## config.mk

```make
export PLATFORM = asap7
export DESIGN_NAME = alu_op_sequencer
export DESIGN_NICKNAME = d
export VERILOG_FILES = /design/src/rtl/alu_op_sequencer.sv
export SDC_FILE = /design/constraint.sdc
export NUM_CORES = 1
export LEC_CHECK = 0
export ABC_AREA = 1
export BUFFER_PORTS_ARGS = -buffer_cell BUFx2_ASAP7_75t_R
export CAP_MARGIN = 0
export CORE_UTILIZATION = 50
export CORNER = BC
export CTS_BUF_LIST = BUFx4_ASAP7_75t_R BUFx8_ASAP7_75t_R
export CTS_CLUSTER_DIAMETER = 50
export DETAILED_ROUTE_END_ITERATION = 7
export PLACE_DENSITY = 0.71
export RECOVER_POWER = 50
export SYNTH_ARGS = -nofsm -noshare
export SYNTH_HDL_FRONTEND = slang
export SYNTH_SLANG_ARGS = --single-unit
export TNS_END_PERCENT = 1
```

## constraint.sdc

```tcl
# times in ps, capacitances in fF
create_clock -name clk_i -period 560 [get_ports clk_i]
set_input_delay 112 -clock clk_i [delete_from_list [all_inputs] [get_ports clk_i]]
set_output_delay 112 -clock clk_i [all_outputs]
set_load 5 [all_outputs]
```

## src/rtl/alu_op_sequencer.sv

```systemverilog
// Purpose: issue-side front end for the 16-bit ones'-complement ALU (encode, sequence, decode).
// Latency: rsp_valid_o rises phases*SETTLE_CYCLES+1 edges after accept; rejected requests after 1 edge.
// Backpressure: one request in flight; req_ready_o only in IDLE; response held until rsp_ready_i.
// Optional: define ALU_SEQ_OVF_EN to flag ADD/SUB results outside [-16383,16383] with rsp_err_o.
module alu_op_sequencer #(
  parameter int SETTLE_CYCLES = 1
) (
  input  logic        clk_i,
  input  logic        reset_i,
  input  logic        req_valid_i,
  output logic        req_ready_o,
  input  logic [2:0]  req_op_i,
  input  logic [14:0] req_a_i,
  input  logic [14:0] req_b_i,
  output logic [15:0] alu_a_o,
  output logic [15:0] alu_b_o,
  output logic [2:0]  alu_cmd_o,
  input  logic [14:0] alu_res_i,
  output logic        rsp_valid_o,
  input  logic        rsp_ready_i,
  output logic [14:0] rsp_lo_o,
  output logic [14:0] rsp_hi_o,
  output logic        rsp_err_o
);

  localparam logic [2:0] OP_ADD = 3'd0;
  localparam logic [2:0] OP_SUB = 3'd1;
  localparam logic [2:0] OP_AND = 3'd2;
  localparam logic [2:0] OP_MUL = 3'd3;
  localparam logic [2:0] OP_DIV = 3'd4;

  localparam logic [2:0] CMD_ADD    = 3'd0;
  localparam logic [2:0] CMD_SUB    = 3'd1;
  localparam logic [2:0] CMD_AND    = 3'd2;
  localparam logic [2:0] CMD_MUL_LO = 3'd3;
  localparam logic [2:0] CMD_MUL_HI = 3'd4;
  localparam logic [2:0] CMD_REM    = 3'd5;
  localparam logic [2:0] CMD_QUO    = 3'd6;

  localparam int CNT_W = (SETTLE_CYCLES > 1) ? $clog2(SETTLE_CYCLES) : 1;
  localparam logic [CNT_W-1:0] CNT_LAST = CNT_W'(SETTLE_CYCLES - 1);

  // DONE is the single cycle in which the captured result is decoded into rsp_*.
  typedef enum logic [2:0] {
    S_IDLE,
    S_PH1,
    S_PH2,
    S_DONE,
    S_RESP
  } state_t;

  // Signed 15-bit value -> ALU operand: ones'-complement in [15:1], bit 0 zero.
  function automatic logic [15:0] enc_ones(input logic [14:0] x);
    logic [14:0] neg;
    neg = -x;
    return x[14] ? {~neg, 1'b0} : {x, 1'b0};
  endfunction

  // Signed 15-bit value -> ALU operand carrying only the magnitude (sign bit 0).
  function automatic logic [15:0] enc_mag(input logic [14:0] x);
    logic [14:0] neg;
    neg = -x;
    return x[14] ? {neg, 1'b0} : {x, 1'b0};
  endfunction

  state_t           state_q, state_d;
  logic [CNT_W-1:0] cnt_q, cnt_d;
  logic [2:0]       op_q, op_d;
  logic             a_neg_q, a_neg_d;
  logic             b_neg_q, b_neg_d;
  logic             err_q, err_d;
  logic [14:0]      res1_q, res1_d;
  logic [14:0]      res2_q, res2_d;
  logic [15:0]      alu_a_q, alu_a_d;
  logic [15:0]      alu_b_q, alu_b_d;
  logic [2:0]       alu_cmd_q, alu_cmd_d;
  logic             rsp_valid_q, rsp_valid_d;
  logic [14:0]      rsp_lo_q, rsp_lo_d;
  logic [14:0]      rsp_hi_q, rsp_hi_d;
  logic             rsp_err_q, rsp_err_d;

  logic             req_err;
  logic             phase_last;
  logic [14:0]      dec_lo, dec_hi;
  logic             dec_err;
  logic [14:0]      addsub_lo;
  logic [29:0]      prod_mag, prod;
  logic [14:0]      res1_neg, res2_neg;

  // -16384 has no ones'-complement encoding; zero divisor and unknown ops are rejected too.
  assign req_err = (req_a_i == 15'h4000) || (req_b_i == 15'h4000) ||
                   (req_op_i > OP_DIV) ||
                   ((req_op_i == OP_DIV) && (req_b_i == 15'd0));

  assign phase_last  = (cnt_q == CNT_LAST);
  assign req_ready_o = (state_q == S_IDLE) && !reset_i;

  assign alu_a_o     = alu_a_q;
  assign alu_b_o     = alu_b_q;
  assign alu_cmd_o   = alu_cmd_q;
  assign rsp_valid_o = rsp_valid_q;
  assign rsp_lo_o    = rsp_lo_q;
  assign rsp_hi_o    = rsp_hi_q;
  assign rsp_err_o   = rsp_err_q;

`ifdef ALU_SEQ_OVF_EN
  logic [15:0] req_a_sx, req_b_sx, req_sum;
  logic        req_ovf;
  logic        ovf_q, ovf_d;

  // True 16-bit sum/difference, evaluated at accept alongside the ALU pass.
  assign req_a_sx = {req_a_i[14], req_a_i};
  assign req_b_sx = {req_b_i[14], req_b_i};
  assign req_sum  = (req_op_i == OP_SUB) ? (req_a_sx - req_b_sx) : (req_a_sx + req_b_sx);
  assign req_ovf  = ($signed(req_sum) > 16'sd16383) || ($signed(req_sum) < -16'sd16383);
`endif

  // Decode the captured ALU result(s) back into two's-complement response fields.
  always_comb begin
    dec_lo    = '0;
    dec_hi    = '0;
    dec_err   = err_q;
    addsub_lo = res1_q[14] ? (res1_q + 15'd1) : res1_q;
    prod_mag  = {res2_q, res1_q};
    prod      = (a_neg_q ^ b_neg_q) ? (~prod_mag + 30'd1) : prod_mag;
    res1_neg  = -res1_q;
    res2_neg  = -res2_q;
    if (!err_q) begin
      case (op_q)
        OP_ADD, OP_SUB: begin
          dec_lo = addsub_lo;
          dec_hi = {15{addsub_lo[14]}};
`ifdef ALU_SEQ_OVF_EN
          dec_err = ovf_q;
`endif
        end
        OP_AND: begin
          dec_lo = res1_q;
        end
        OP_MUL: begin
          dec_lo = prod[14:0];
          dec_hi = prod[29:15];
        end
        OP_DIV: begin
          // Truncating division: quotient sign from both operands, remainder follows the dividend.
          dec_lo = (a_neg_q ^ b_neg_q) ? res1_neg : res1_q;
          dec_hi = a_neg_q ? res2_neg : res2_q;
        end
        default: begin
          dec_lo = '0;
        end
      endcase
    end
  end

  // Next-state and datapath update for the accept/phase/decode/response sequence.
  always_comb begin
    state_d     = state_q;
    cnt_d       = cnt_q;
    op_d        = op_q;
    a_neg_d     = a_neg_q;
    b_neg_d     = b_neg_q;
    err_d       = err_q;
    res1_d      = res1_q;
    res2_d      = res2_q;
    alu_a_d     = alu_a_q;
    alu_b_d     = alu_b_q;
    alu_cmd_d   = alu_cmd_q;
    rsp_valid_d = rsp_valid_q;
    rsp_lo_d    = rsp_lo_q;
    rsp_hi_d    = rsp_hi_q;
    rsp_err_d   = rsp_err_q;
`ifdef ALU_SEQ_OVF_EN
    ovf_d       = ovf_q;
`endif

    case (state_q)
      S_IDLE: begin
        if (req_valid_i && req_ready_o) begin
          op_d    = req_op_i;
          a_neg_d = req_a_i[14];
          b_neg_d = req_b_i[14];
          err_d   = req_err;
          cnt_d   = '0;
`ifdef ALU_SEQ_OVF_EN
          ovf_d   = req_ovf;
`endif
          if (req_err) begin
            // Rejected: ALU outputs are left untouched.
            state_d = S_DONE;
          end else begin
            state_d = S_PH1;
            case (req_op_i)
              OP_ADD: begin
                alu_a_d   = enc_ones(req_a_i);
                alu_b_d   = enc_ones(req_b_i);
                alu_cmd_d = CMD_ADD;
              end
              OP_SUB: begin
                alu_a_d   = enc_ones(req_a_i);
                alu_b_d   = enc_ones(req_b_i);
                alu_cmd_d = CMD_SUB;
              end
              OP_AND: begin
                alu_a_d   = enc_ones(req_a_i);
                alu_b_d   = enc_ones(req_b_i);
                alu_cmd_d = CMD_AND;
              end
              OP_MUL: begin
                alu_a_d   = enc_mag(req_a_i);
                alu_b_d   = enc_mag(req_b_i);
                alu_cmd_d = CMD_MUL_LO;
              end
              default: begin
                alu_a_d   = enc_mag(req_a_i);
                alu_b_d   = enc_mag(req_b_i);
                alu_cmd_d = CMD_QUO;
              end
            endcase
          end
        end
      end

      S_PH1: begin
        if (phase_last) begin
          res1_d = alu_res_i;
          cnt_d  = '0;
          if (op_q == OP_MUL) begin
            alu_cmd_d = CMD_MUL_HI;
            state_d   = S_PH2;
          end else if (op_q == OP_DIV) begin
            alu_cmd_d = CMD_REM;
            state_d   = S_PH2;
          end else begin
            state_d = S_DONE;
          end
        end else begin
          cnt_d = cnt_q + CNT_W'(1);
        end
      end

      S_PH2: begin
        if (phase_last) begin
          res2_d  = alu_res_i;
          cnt_d   = '0;
          state_d = S_DONE;
        end else begin
          cnt_d = cnt_q + CNT_W'(1);
        end
      end

      S_DONE: begin
        rsp_lo_d    = dec_lo;
        rsp_hi_d    = dec_hi;
        rsp_err_d   = dec_err;
        rsp_valid_d = 1'b1;
        state_d     = S_RESP;
      end

      S_RESP: begin
        if (rsp_ready_i) begin
          rsp_valid_d = 1'b0;
          state_d     = S_IDLE;
        end
      end

      default: begin
        state_d = S_IDLE;
      end
    endcase
  end

  // State and datapath registers; reset drops any in-flight request and zeroes every output.
  always_ff @(posedge clk_i) begin
    if (reset_i) begin
      state_q     <= S_IDLE;
      cnt_q       <= '0;
      op_q        <= OP_ADD;
      a_neg_q     <= 1'b0;
      b_neg_q     <= 1'b0;
      err_q       <= 1'b0;
      res1_q      <= '0;
      res2_q      <= '0;
      alu_a_q     <= '0;
      alu_b_q     <= '0;
      alu_cmd_q   <= '0;
      rsp_valid_q <= 1'b0;
      rsp_lo_q    <= '0;
      rsp_hi_q    <= '0;
      rsp_err_q   <= 1'b0;
`ifdef ALU_SEQ_OVF_EN
      ovf_q       <= 1'b0;
`endif
    end else begin
      state_q     <= state_d;
      cnt_q       <= cnt_d;
      op_q        <= op_d;
      a_neg_q     <= a_neg_d;
      b_neg_q     <= b_neg_d;
      err_q       <= err_d;
      res1_q      <= res1_d;
      res2_q      <= res2_d;
      alu_a_q     <= alu_a_d;
      alu_b_q     <= alu_b_d;
      alu_cmd_q   <= alu_cmd_d;
      rsp_valid_q <= rsp_valid_d;
      rsp_lo_q    <= rsp_lo_d;
      rsp_hi_q    <= rsp_hi_d;
      rsp_err_q   <= rsp_err_d;
`ifdef ALU_SEQ_OVF_EN
      ovf_q       <= ovf_d;
`endif
    end
  end

endmodule

```

Word level (Yosys, flattened, before mapping)
Index checks and enable logic that the tools add are counted.
{ "totals": {"ff_bits": 107, "inputBits": 52, "out_inout_bits": 68, "wordCells": 108} }
{ "classes": {"addsub": 7, "order_cmp": 1, "n_eq_ne": 20, "n_mux": 34, "bitwise": 6, "reduce_logical": 25} }
{ "ops": {"columns": ["op", "count"], "rows": [
  ["2-to-1 mux 16 bit", 6],
  ["2-to-1 mux 15 bit", 5],
  ["negation 15 bit", 4],
  ["one-hot mux 15 bit (4 select lines)", 1],
  ["one-hot mux 15 bit (3 select lines)", 1],
  ["adder 30 x 1 -> 30 bit (second input constant)", 1],
  ["equality test 15 bit (second input constant)", 2],
  ["2-to-1 mux 30 bit", 1],
  ["NOT 15 bit", 2],
  ["NOT 30 bit", 1],
  ["2-to-1 mux 3 bit", 9],
  ["equality test 3 x 2 -> 1 bit (second input constant)", 6],
  ["adder 15 x 1 -> 15 bit (second input constant)", 1],
  ["logical NOT 15 bit", 1],
  ["one-hot mux 3 bit (5 select lines)", 1],
  ["one-hot mux 3 bit (4 select lines)", 1],
  ["AND reduction 2 bit", 5],
  ["equality test 3 x 1 -> 1 bit (second input constant)", 3],
  ["equality test 3 bit (second input constant)", 3],
  ["logical NOT 3 bit", 3],
  ["inequality test 2 bit (second input constant)", 4],
  ["one-hot mux 3 bit (2 select lines)", 1],
  ["nonzero test 2 bit", 3],
  ["2-to-1 mux 1 bit", 5],
  ["other kinds (16)", 23]
]} }

Logic depth before layout (Yosys ltp)
Gate-level depths: netlist of run 1.
{ "depth": {"depth_word": 7, "mapped_depth": 12, "mapped_depth_nobuf": 11} }

Worst setup path before layout of run 1
Ideal clock, no wire load.
{ "synth_path": {"path_type": "input-to-output", "start": "input reset_i", "end": "output req_ready_o", "t_arrival_ps": 212.2, "required_ps": 448.0, "setup_slack_ps": 235.8, "cell_stages": 4, "n_path_buf": 2, "path_cell_list": "BUFx3 > INVx1 > BUFx2 > AND3x1"} }
{ "synth_between": {"elab_chain_len": 2} }
{ "synth_lines": {"columns": ["item", "line", "text"], "rows": [
  ["start: declaration", "9", "input logic reset_i,"],
  ["logical NOT 1 bit", "96", "assign req_ready_o = (state_q == S_IDLE) && !reset_i;"],
  ["logical AND 1 bit", "96", null],
  ["end: declaration", "11", "output logic req_ready_o,"]
]} }
No other way between the ends.

Worst setup path in the final report of run 1
{ "layout_path": {"start": "input reset_i", "end": "register alu_b_q[12], in the netlist alu_b_o[12]"} }
{ "layout_between": {"elab_chain_len": 4} }
{ "layout_lines": {"columns": ["item", "line", "text"], "rows": [
  ["logical NOT 1 bit", "96", null],
  ["logical AND 1 bit", "96", null],
  ["logical AND 1 bit", "179", "if (req_valid_i && req_ready_o) begin"],
  ["AND reduction 3 bit (no source line)", null, null],
  ["end signal: assignment", "304", "alu_b_q <= alu_b_d;"],
  ["end: declaration", "75", "logic [15:0] alu_b_q, alu_b_d;"]
]} }
Parallel ways exist; a longest one is shown, timed or not.
A chain may end at the register's enable or synchronous reset.

==> results of run 1 <==
-- layout by cell type, fill, tap and decap left out --
master,count
OAI21x1,81
AOI21x1,102
XOR2x2,22
BUFx4,9
NAND3x1,26
NAND2x1,159
BUFx6f,1
OAI22x1,4
XNOR2x2,5
OA21x2,49
AO32x1,4
NOR2x2,4
AND3x4,1
AND4x1,5
AND2x2,32
OA211x2,17
INVx2,8
DFFHQNx1,104
NAND3x2,1
BUFx2,118
NOR3x1,8
NOR2x1,93
AND3x1,37
TIELOx1,2
INVx1,166
AO21x1,60
AOI211x1,1
NOR3x2,4
OR3x1,6
NAND2x2,6
INVx4,4
AOI22x1,1
INVx3,5
OR4x1,16
AO221x1,1
OR2x2,2
-- worst min path at each step --
stage | startpoint | end | slack [ps]
detailed placement | b_neg_q$_SDFFE_PP0P_ | b_neg_q$_SDFFE_PP0P_ | 40
CTS | b_neg_q$_SDFFE_PP0P_ | b_neg_q$_SDFFE_PP0P_ | 40
global placement | b_neg_q$_SDFFE_PP0P_ | b_neg_q$_SDFFE_PP0P_ | 39
floorplan | b_neg_q$_SDFFE_PP0P_ | b_neg_q$_SDFFE_PP0P_ | 37
global route | b_neg_q$_SDFFE_PP0P_ | b_neg_q$_SDFFE_PP0P_ | 42
finish | b_neg_q$_SDFFE_PP0P_ | b_neg_q$_SDFFE_PP0P_ | 40
-- report_power, final --
group	switching [W]	internal [W]	total, W
clock	0.000100	0.0000442	0.000144
combinational	0.000268	0.000156	0.000423
sequential	0.0000285	0.000313	0.000341
-- flip-flops by register name (all words and copies together) (netlist names), 3 cells and up --
register   count
alu_a_o       15
alu_b_o       15
res1_q        15
res2_q        15
rsp_hi_o      15
rsp_lo_o      15
alu_cmd_o      3
op_q           3
state_q        3
-- layer usage --
layer  GRT usage, %  routed length [um]  vias to the layer above
M5            1.937                  61                        0
M4            3.286                 259                       63
M3            21.23                1247                      460
M6                0                   0                        0
M7                0                   0                        -
M1                -                   -                     3644
M2            23.69                 999                     4828
-- per-stage QoR --
stage | setup slack [ps] | power (W)
floorplan | 235.8 | 0.0007279
global placement | 130.7 | 0.0007711
detailed placement | 126.9 | 0.0007739
CTS | 190.0 | 0.0009091
global route | 132.8 | 0.0009387
finish | 147.6 | 0.0009091
-- final cells by class --
type / instances / area, sq um / share of cell area (%)
Tie cell: 2 / 0.08748 / 0.06690
Clock inverter: 6 / 0.4374 / 0.3345
Sequential cell: 104 / 30.33 / 23.19
Tap cell: 114 / 3.324 / 2.542
Clock buffer: 9 / 0.9185 / 0.7024
Inverter: 177 / 8.004 / 6.121
Multi-Input combinational cell: 747 / 78.92 / 60.35
Timing Repair Buffer: 119 / 8.748 / 6.690
-- logic make-up (layout without fill, tap and decap cells) --
| kind of cell | after synthesis | count (layout) |
|---|---|---|
| and+or+nand+nor | 400 | 400 |
| AOI/OAI and AO/OA | 320 | 320 |
| buffers and inverters | 233 | 311 |
| DFF | 104 | 104 |
| xor gates and xnor gates | 27 | 27 |
| other | 1 | 2 |
-- critical path: cells and delay by family --
kind | cells | cell delay [ps]
buffers and inverters | 5 | 173
and+or+nand+nor | 3 | 136
AOI/OAI and AO/OA | 1 | 11
==> summary.txt, run 1 <==
Outcome
  – Status: finished, final reports clean

STA
  – RSZ-0062 raised after global routing: false
  – Setup Total Neg Slack: 0 ps
  – Min cycle time layout: 412.4 ps
  – Worst Skew: 2.944 ps
  – Final setup viols: 0
  – Hold Fails Final Rpt: 0
  – Slew HR: 22.10%
  – WHS: 40.01 ps
  – Max Slew Vio Count: 0
  – Maximum operating frequency: 2425 MHz
  – Worst-Margin Slew: 249.3 ps
  – Fin crit share: 73.64%

Critical path
  – WS Path Type: in -> reg
  – Critical Path End: alu_b_o[12]$_SDFFE_PP0P_
  – Reg2Reg Setup Slack: 195 ps
  – Critical path arrival: 453 ps
  – R2R Path End: alu_b_o[9]$_SDFFE_PP0P_
  – CP startpoint kind: input port
  – Worst EP required: 601 ps
  – CP Launch Point: reset_i
  – CP max-delay cell: NOR3x2
  – Max stage delay on crit path: 76 ps
  – Reg2reg path depth: 7
  – CP max FO: 46
  – Crit-path cells: BUFx2, INVx1, BUFx2, AND3x1, INVx1, NOR3x2, INVx3, NOR2x1, AOI21x1
  – Crit end category: flip-flop
  – Worst R2R Start: state_q[1]$_SDFFE_PP0P_

CTS
  – Latest clock arrival within the worst-skew pair: 51 ps
  – CTS resizes: 0
  – Total clock sinks: 104
  – Clk buf depth: 2
  – Root Driver: BUFx4
  – Post-CTS Setup Bufs: 0
  – Worst-path clk slew: 22 ps
  – Num CTS Buffers: 9
  – H-tree Lvls: 3
  – Cts hold-fix bufs: 0
  – CTS tree: done

Floorplan
  – Die Width: 17.65 um
  – Top Ports: 120
  – # rows: 57
  – Initial Util: 51.00%
  – Core footprint: 240.2 sq um
  – Die area: 311.6 sq um
  – Die H: 17.65 um

Power and ir drop
  – Leakage power: 82.31 nW
  – Power Density: 6952 mW/mm^2
  – Worst vdd ir: 0.002190 V

Detailed routing
  – Wirelength, routed: 2.569 mm
  – Antenna Nets Post-Route: 0
  – Drt drc: 0
  – Routed via count: 8995
  – DR pass1 iterations: 6
  – Detailed Route Iter0 Violations: 144
  – Vias/cell: 7.038
  – DR WL/cell: 2.010 um

Yosys
  – Top cell type by total area after synthesis: DFFHQNx1
  – Adder-Cell Fraction of Synth Area: 0%
  – Post-synthesis simple-gate area fraction: 32.25%
  – Yosys warns: 1
  – Yosys top cell area share: 24.76%
  – Avg Cell Area, Syn: 0.1129 sq um
  – Synth Instances: 1085
  – Compound-cell area share of the yosys netlist: 28.65%
  – Sequential share of the synthesized area: 24.76%
  – Distinct cell type count after synthesis: 39
  – Commonest cells post-synth: INVx1 (165), NAND2x1 (159), DFFHQNx1 (104), AOI21x1 (102), NOR2x1 (93)
  – Synthesized flop and latch total: 104
  – Xor/xnor cell area share of the yosys netlist: 3.535%
  – Fraction of registers with async set/reset: 0%
  – Largest family of logic cells by synthesized area: simple AND/OR/NAND/NOR gates
  – Synth top area cells: DFFHQNx1 (25%), NAND2x1 (11%), AOI21x1 (9.7%)
  – Most frequent cell after synthesis: INVx1
  – Synth Flop Type: DFFHQNx1
  – Synthesized cell area: 122.5 sq um

Global route
  – Total gr overflow: 0
  – GRT Total Usage: 10.33%
  – First-pass GRT wire length: 4.107 mm
  – Largest net degree at the start of global routing: 62
  – Vias in the first global route: 8502

Worst hold path
  – Hold depth: 1
  – Hold Path Class: reg -> reg

Finish
  – Final nets: 1212
  – Util after Layout: 54.45%
  – Fill cells: 1350
  – Post-Layout Inst Area: 130.8 sq um
  – Ant diodes: 0
  – Share of post-route cells with drive strength above 1: 24.74%
  – Post-Layout Cell Count: 1278
  – Synth-to-Final Area Change: 6.749%

Placed design
  – Post-DP HPWL: 1.926 mm
  – Placed inst area: 129.5 sq um
  – Global placement routability congestion: 0.6007
  – Placed cells: 1263
  – IO buf count: 117

Job
  – Max-cap viol count: 0
No activity file was read; power rests on OpenSTA's default activity.
==> run 2: changes to the inputs <==
==> constraint.sdc (replaced) <==
# times in ps, capacitances in fF
create_clock -name clk_i -period 410 [get_ports clk_i]
set_input_delay 82 -clock clk_i [delete_from_list [all_inputs] [get_ports clk_i]]
set_output_delay 82 -clock clk_i [all_outputs]
set_load 5 [all_outputs]
==> run 2 against run 1 <==
  * Combinational power up 36%
  * Clock skew up 0.79 ps
  * Sequential power up 37%
  * First-iteration DRC count up 9.7%
  * Total power up 38%
  * Count of clock-buffer cells in the layout up 4
  * Cell area up 0.76%
==> summary.txt, run 2 (synthesis gave the netlist of run 1 again) <==
CTS
  – CTS resizes: 0 (unchanged)
  – Latest clock arrival within the worst-skew pair: 51 ps (about the same)
  – Root Driver: BUFx4
  – Total clock sinks: 104 (unchanged)
  – Post-CTS Setup Bufs: 0 (unchanged)
  – H-tree Lvls: 3 (unchanged)
  – Num CTS Buffers: 9 (unchanged)
  – Worst-path clk slew: 23 ps (about the same)
  – Clk buf depth: 2 (unchanged)
  – Cts hold-fix bufs: 0 (unchanged)
  – CTS tree: done

Critical path
  – Worst R2R Start: a_neg_q$_SDFFE_PP0P_
  – CP max-delay cell: DFFHQNx1
  – Critical path arrival: 350 ps (-103 ps)
  – Crit end category: flip-flop
  – CP max FO: 19 (-59%)
  – WS Path Type: reg -> reg
  – Critical Path End: rsp_hi_o[4]$_SDFFE_PP0P_
  – CP Launch Point: a_neg_q$_SDFFE_PP0P_
  – Max stage delay on crit path: 72 ps (-4 ps)
  – R2R Path End: rsp_hi_o[4]$_SDFFE_PP0P_
  – Worst EP required: 448 ps (-153 ps)
  – CP startpoint kind: flip-flop
  – Crit-path cells: XNOR2x2, INVx2, OAI21x1, NAND2x2, INVx2, NAND2x1, AND3x1, OAI21x1, AOI21x1
  – Reg2reg path depth: 9 (+2)
  – Reg2Reg Setup Slack: 98 ps (-97 ps)

Floorplan
  – Core footprint: 240.2 sq um (unchanged)
  – Die H: 17.65 um (unchanged)
  – Die Width: 17.65 um (unchanged)
  – Top Ports: 120 (unchanged)
  – # rows: 57 (unchanged)
  – Die area: 311.6 sq um (unchanged)
  – Initial Util: 51.00% (unchanged)

Finish
  – Synth-to-Final Area Change: 7.557%
  – Post-Layout Cell Count: 1288 (+0.78%)
  – Ant diodes: 0 (unchanged)
  – Fill cells: 1388 (+2.8%)
  – Most common cell after layout, fill and taps aside: INVx1
  – Share of post-route cells with drive strength above 1: 25.38% (+0.64 points)
  – Most frequent cells in the layout: INVx1 (166), NAND2x1 (159), BUFx2 (117)
  – Final nets: 1221 (+0.74%)
  – Post-Layout Inst Area: 131.8 sq um (+0.76%)

Detailed routing
  – Wirelength, routed: 2.562 mm (-0.27%)
  – Antenna Nets Post-Route: 0 (unchanged)
  – Routed via count: 9102 (+1.2%)
  – Detailed Route Iter0 Violations: 158 (+9.7%)
  – DR WL/cell: 1.989 um (-1.0%)
  – Vias/cell: 7.067 (+0.40%)
  – Drt drc: 0 (unchanged)
  – DR pass1 iterations: 5 (-1)

STA
  – Slew HR: 61.16% (+39 points)
  – Worst-Margin Slew: 124.3 ps (-125.0 ps)
  – Fin crit share: 75.98%
  – Hold Fails Final Rpt: 0 (unchanged)
  – Worst Skew: 3.732 ps (+0.7880 ps)
  – WHS: 41.06 ps (+1.048 ps)
  – Final setup viols: 0 (unchanged)
  – Setup Total Neg Slack: 0 ps (unchanged)
  – Maximum operating frequency: 3210 MHz
  – Worst setup margin: 98.47 ps (-49.14 ps)
  – Min cycle time layout: 311.5 ps
  – RSZ-0062 raised after global routing: false
  – Max Slew Vio Count: 0 (unchanged)

Power and ir drop
  – Worst vdd ir: 0.003147 V (+44%)
  – Power Density: 9516 mW/mm^2 (+37%)
  – Leakage power: 83.42 nW (+1.3%)

Placed design
  – IO buf count: 117 (unchanged)
  – Post-DP HPWL: 1.984 mm (+3.0%)
  – Pre-CTS WS: 112.4 ps (-14.55 ps)
  – Placed cells: 1272 (+0.71%)
  – Placed inst area: 130.2 sq um (+0.61%)
  – Global placement routability congestion: 0.5864 (-2.4%)

Outcome
  – Status: finished, final reports clean

Global route
  – GRT Total Usage: 10.24% (-0.085 points)
  – Total gr overflow: 0 (unchanged)
  – Largest net degree at the start of global routing: 62 (unchanged)
  – Vias in the first global route: 8449 (-0.62%)
  – First-pass GRT wire length: 4.125 mm (+0.44%)

Worst hold path
  – Hold Path Class: reg -> reg

Job
  – Max-cap viol count: 0 (unchanged)
## run 2: changes by cell type in the layout (fill, tap and decap cells not counted), sizes merged
| cell | change |
|---|---|
| BUF | +13 |
| INV | -3 |
## run 2: critical path, delay by kind of cell, from the launching register on
family / cells / cell delay (ps)
AOI/OAI and AO/OA: 3 / 48
xor gates and xnor gates: 1 / 57
buffers and inverters: 2 / 65
and+or+nand+nor: 3 / 47
DFF: 1 / 72
## run 2: worst min-delay path by stage
stage / from / endpoint / slack, ps / cells past startpoint
finish: b_neg_q$_SDFFE_PP0P_ / b_neg_q$_SDFFE_PP0P_ / 41 / 1
global route: alu_res_i[10] / res1_q[10]$_SDFFE_PP0P_ / 42 / 2
CTS: b_neg_q$_SDFFE_PP0P_ / b_neg_q$_SDFFE_PP0P_ / 41 / 1
detailed placement: b_neg_q$_SDFFE_PP0P_ / b_neg_q$_SDFFE_PP0P_ / 41 / 1
global placement: b_neg_q$_SDFFE_PP0P_ / b_neg_q$_SDFFE_PP0P_ / 41 / 1
floorplan: b_neg_q$_SDFFE_PP0P_ / b_neg_q$_SDFFE_PP0P_ / 37 / 1
## run 2: where the power goes
group	total, W	leakage [nW]	internal [W]	switching, W
logic	0.000577	65.2	0.000213	0.000364
registers	0.000466	17.0	0.000427	0.0000388
clock network	0.000211	1.14	0.0000794	0.000131
total	0.00125	83.4	0.000719	0.000534
## run 2: area by class of cell
class	instances	area [sq um]	share of cell area [%]
repair buffers	128	9.550	7.248
clock buffers	13	1.327	1.007
multi-input cells	747	78.92	59.90
well taps	114	3.324	2.523
flip-flops and latches	104	30.33	23.02
tie cells	2	0.08748	0.06639
clock inverters	3	0.2187	0.1660
inverters	177	8.004	6.075
## run 2: metal layers
metal	up-vias	track usage (%)	routed length, um
M5	0	1.884	53
M2	4893	23.42	985
M7	-	0	0
M1	3663	-	-
M3	478	21.34	1261
M4	68	3.006	262
M6	0	0	0
## run 2: stage by stage
stage / power (W) / util, %
2_1_floorplan: 0.0009941 / -
3_3_place_gp: 0.001053 / 54.23
3_5_place_dp: 0.001056 / 54.23
4_1_cts: 0.001255 / 54.87
5_1_grt: 0.001293 / 54.86
6_report: 0.001254 / 54.86
==> run 3: changes to the inputs <==
--- a/config.mk
+++ b/config.mk
@@ -13,7 +13,7 @@
 export CTS_BUF_LIST = BUFx4_ASAP7_75t_R BUFx8_ASAP7_75t_R
 export CTS_CLUSTER_DIAMETER = 50
 export DETAILED_ROUTE_END_ITERATION = 7
-export PLACE_DENSITY = 0.71
+export PLACE_DENSITY = 0.74
 export RECOVER_POWER = 50
 export SYNTH_ARGS = -nofsm -noshare
 export SYNTH_HDL_FRONTEND = slang
==> constraint.sdc (replaced) <==
# times in ps, capacitances in fF
create_clock -name clk_i -period 265 [get_ports clk_i]
set_input_delay 53 -clock clk_i [delete_from_list [all_inputs] [get_ports clk_i]]
set_output_delay 53 -clock clk_i [all_outputs]
set_load 5 [all_outputs]
==> run 3 against run 2 <==
  * Utilization increased by 0.81 points
  * Sequential cell count is the same
  * Setup slack worse by 79 ps
  * Highest routed layer unchanged
  * Maximum frequency up 27%
  * Critical path depth up 1
  * Largest cell class unchanged
==> summary.txt, run 3 (synthesis gave the netlist of run 1 again) <==
Placed design
  – Global placement routability congestion: 0.6001 (+2.3%)
  – IO buf count: 117 (unchanged)
  – Pre-CTS WS: 15.48 ps (-96.89 ps)
  – Post-DP HPWL: 1.989 mm (+0.28%)

Floorplan
  – Core footprint: 240.2 sq um (unchanged)
  – # rows: 57 (unchanged)
  – Top Ports: 120 (unchanged)
  – Initial Util: 51.00% (unchanged)
  – Die Width: 17.65 um (unchanged)
  – Die area: 311.6 sq um (unchanged)
  – Die H: 17.65 um (unchanged)

Job
  – Max-cap viol count: 0 (unchanged)

Finish
  – Ant diodes: 0 (unchanged)
  – Most frequent cells in the layout: INVx1 (166), NAND2x1 (159), BUFx2 (118)
  – Multi-input logic area: 78.92 sq um (unchanged)
  – Fill cells: 1375 (-0.94%)
  – Sequential Area: 30.33 sq um (unchanged)
  – Most common cell after layout, fill and taps aside: INVx1
  – Final nets: 1241 (+1.6%)
  – Synth-to-Final Area Change: 9.141%
  – Share of post-route cells with drive strength above 1: 26.63% (+1.2 points)

Critical path
  – CP Launch Point: res1_q[0]$_SDFFE_PP0P_
  – CP max-delay cell: DFFHQNx1
  – Worst EP required: 305 ps (-143 ps)
  – Max stage delay on crit path: 60 ps (-12 ps)
  – Crit end category: flip-flop
  – Worst R2R Start: res1_q[0]$_SDFFE_PP0P_
  – Critical path arrival: 286 ps (-64 ps)
  – WS Path Type: reg -> reg
  – Crit-path cells: NAND2x1, NOR2x1, NAND2x2, OAI21x1, NAND2x2, INVx2, NAND2x1, AND3x1, OAI21x1, AOI21x1
  – Cell family with most CP delay: simple AND/OR/NAND/NOR gates
  – CP startpoint kind: flip-flop
  – CP max FO: 7 (-12)
  – Critical path buffers and inverters: 1 (-1)

Detailed routing
  – Routed via count: 9136 (+0.37%)
  – WL M4: 291 um (+11%)
  – DR pass1 iterations: 4 (-1)
  – M3 routed WL: 1.278 mm (+1.3%)
  – Wirelength, routed: 2.563 mm (about the same)
  – DRT M2 WL: 930 um (-5.6%)
  – Drt drc: 0 (unchanged)
  – Antenna Nets Post-Route: 0 (unchanged)
  – Max layer used: M5
  – Detailed Route Iter0 Violations: 138 (-13%)
  – DR WL/cell: 1.959 um (-1.5%)
  – Vias/cell: 6.985 (-1.2%)

CTS
  – Latest clock arrival within the worst-skew pair: 51 ps (about the same)
  – Post-CTS Setup Bufs: 0 (unchanged)
  – Num CTS Buffers: 9 (unchanged)
  – Worst-path clk slew: 23 ps (about the same)
  – CTS resizes: 0 (unchanged)
  – Root Driver: BUFx4
  – Total clock sinks: 104 (unchanged)
  – H-tree Lvls: 3 (unchanged)
  – Cts hold-fix bufs: 0 (unchanged)
  – Clk buf depth: 2 (unchanged)
  – CTS tree: done

STA
  – Worst-Margin Slew: 152.2 ps (+27.93 ps)
  – Worst Skew: 3.626 ps (-0.1060 ps)
  – Min cycle time layout: 245.5 ps (-66.03 ps)
  – Final setup viols: 0 (unchanged)
  – Hold Fails Final Rpt: 0 (unchanged)
  – Fin crit share: 92.64% (+17 points)
  – Setup Total Neg Slack: 0 ps (unchanged)
  – Worst setup margin: 19.50 ps (-78.97 ps)
  – Maximum operating frequency: 4073 MHz (+27%)
  – Slew HR: 52.43% (-8.7 points)
  – Max Slew Vio Count: 0 (unchanged)
  – RSZ-0062 raised after global routing: false

Global route
  – GRT Total Usage: 10.23% (-0.015 points)
  – First-pass GRT wire length: 4.072 mm (-1.3%)
  – Largest net degree at the start of global routing: 62 (unchanged)
  – Vias in the first global route: 8588 (+1.6%)
  – Total gr overflow: 0 (unchanged)

Worst hold path
  – Hold_sp: alu_res_i[10]
  – Hold Path Class: in -> reg

Power and ir drop
  – Worst vdd ir: 0.005209 V (+66%)
  – Leakage power: 85.57 nW (+2.6%)
  – Power Density: 14730 mW/mm^2 (+55%)

Outcome
  – Status: finished, final reports clean
run 3: cell types whose count changed in the layout (fill, tap and decap cells not counted), moves of 2 or more:
cell	before	now
BUFx3	10	27
BUFx4	13	9
BUFx6f	1	3
BUFx8	0	2
run 3: stage by stage:
| stage | std cells | area (sq um) | total power, W | utilization, % | hold slack (ps) |
|---|---|---|---|---|---|
| after floorplan | 1086 | 122.5 | 0.001538 | - | 37.40 |
| after global placement | 1292 | 132.1 | 0.001649 | 55.01 | 38.95 |
| after detailed placement | 1292 | 132.1 | 0.001655 | 55.01 | 39.47 |
| after CTS | 1308 | 133.7 | 0.001972 | 55.69 | 14.86 |
| after global routing | 1308 | 133.7 | 0.002028 | 55.67 | 13.11 |
| final | 1308 | 133.7 | 0.001969 | 55.67 | 16.62 |
run 3: where the power goes:
part | internal, W | switching [W] | total [W]
combinational | 0.000343 | 0.000583 | 0.000926
clock | 0.000125 | 0.000210 | 0.000336
sequential | 0.000661 | 0.0000463 | 0.000707
total | 0.00113 | 0.000840 | 0.00197
run 3: final timing paths:
| kind | endpoint | slack [ps] | cells past startpoint |
|---|---|---|---|
| setup / recovery | rsp_hi_o[4]$_SDFFE_PP0P_ | 20 | 10 |
| hold / removal | res1_q[10]$_SDFFE_PP0P_ | 17 | 2 |
| setup reg to reg | rsp_hi_o[4]$_SDFFE_PP0P_ | 20 | 10 |
| hold reg to reg | b_neg_q$_SDFFE_PP0P_ | 39 | 1 |
run 3: cell type report:
type / count / area share [%]
clock buffer: 11 / 0.9487
clock inverter: 5 / 0.2726
inverter: 177 / 5.987
multi-input combinational: 747 / 59.03
sequential: 104 / 22.68
tap: 114 / 2.486
tie: 2 / 0.06543
timing repair buffer: 148 / 8.528
run 3: layer usage:
metal	vias to the layer above	track usage (%)
M1	3703	-
M2	4861	22.93
M3	492	21.42
M4	80	3.273
M5	0	1.950
M6	0	0
M7	-	0
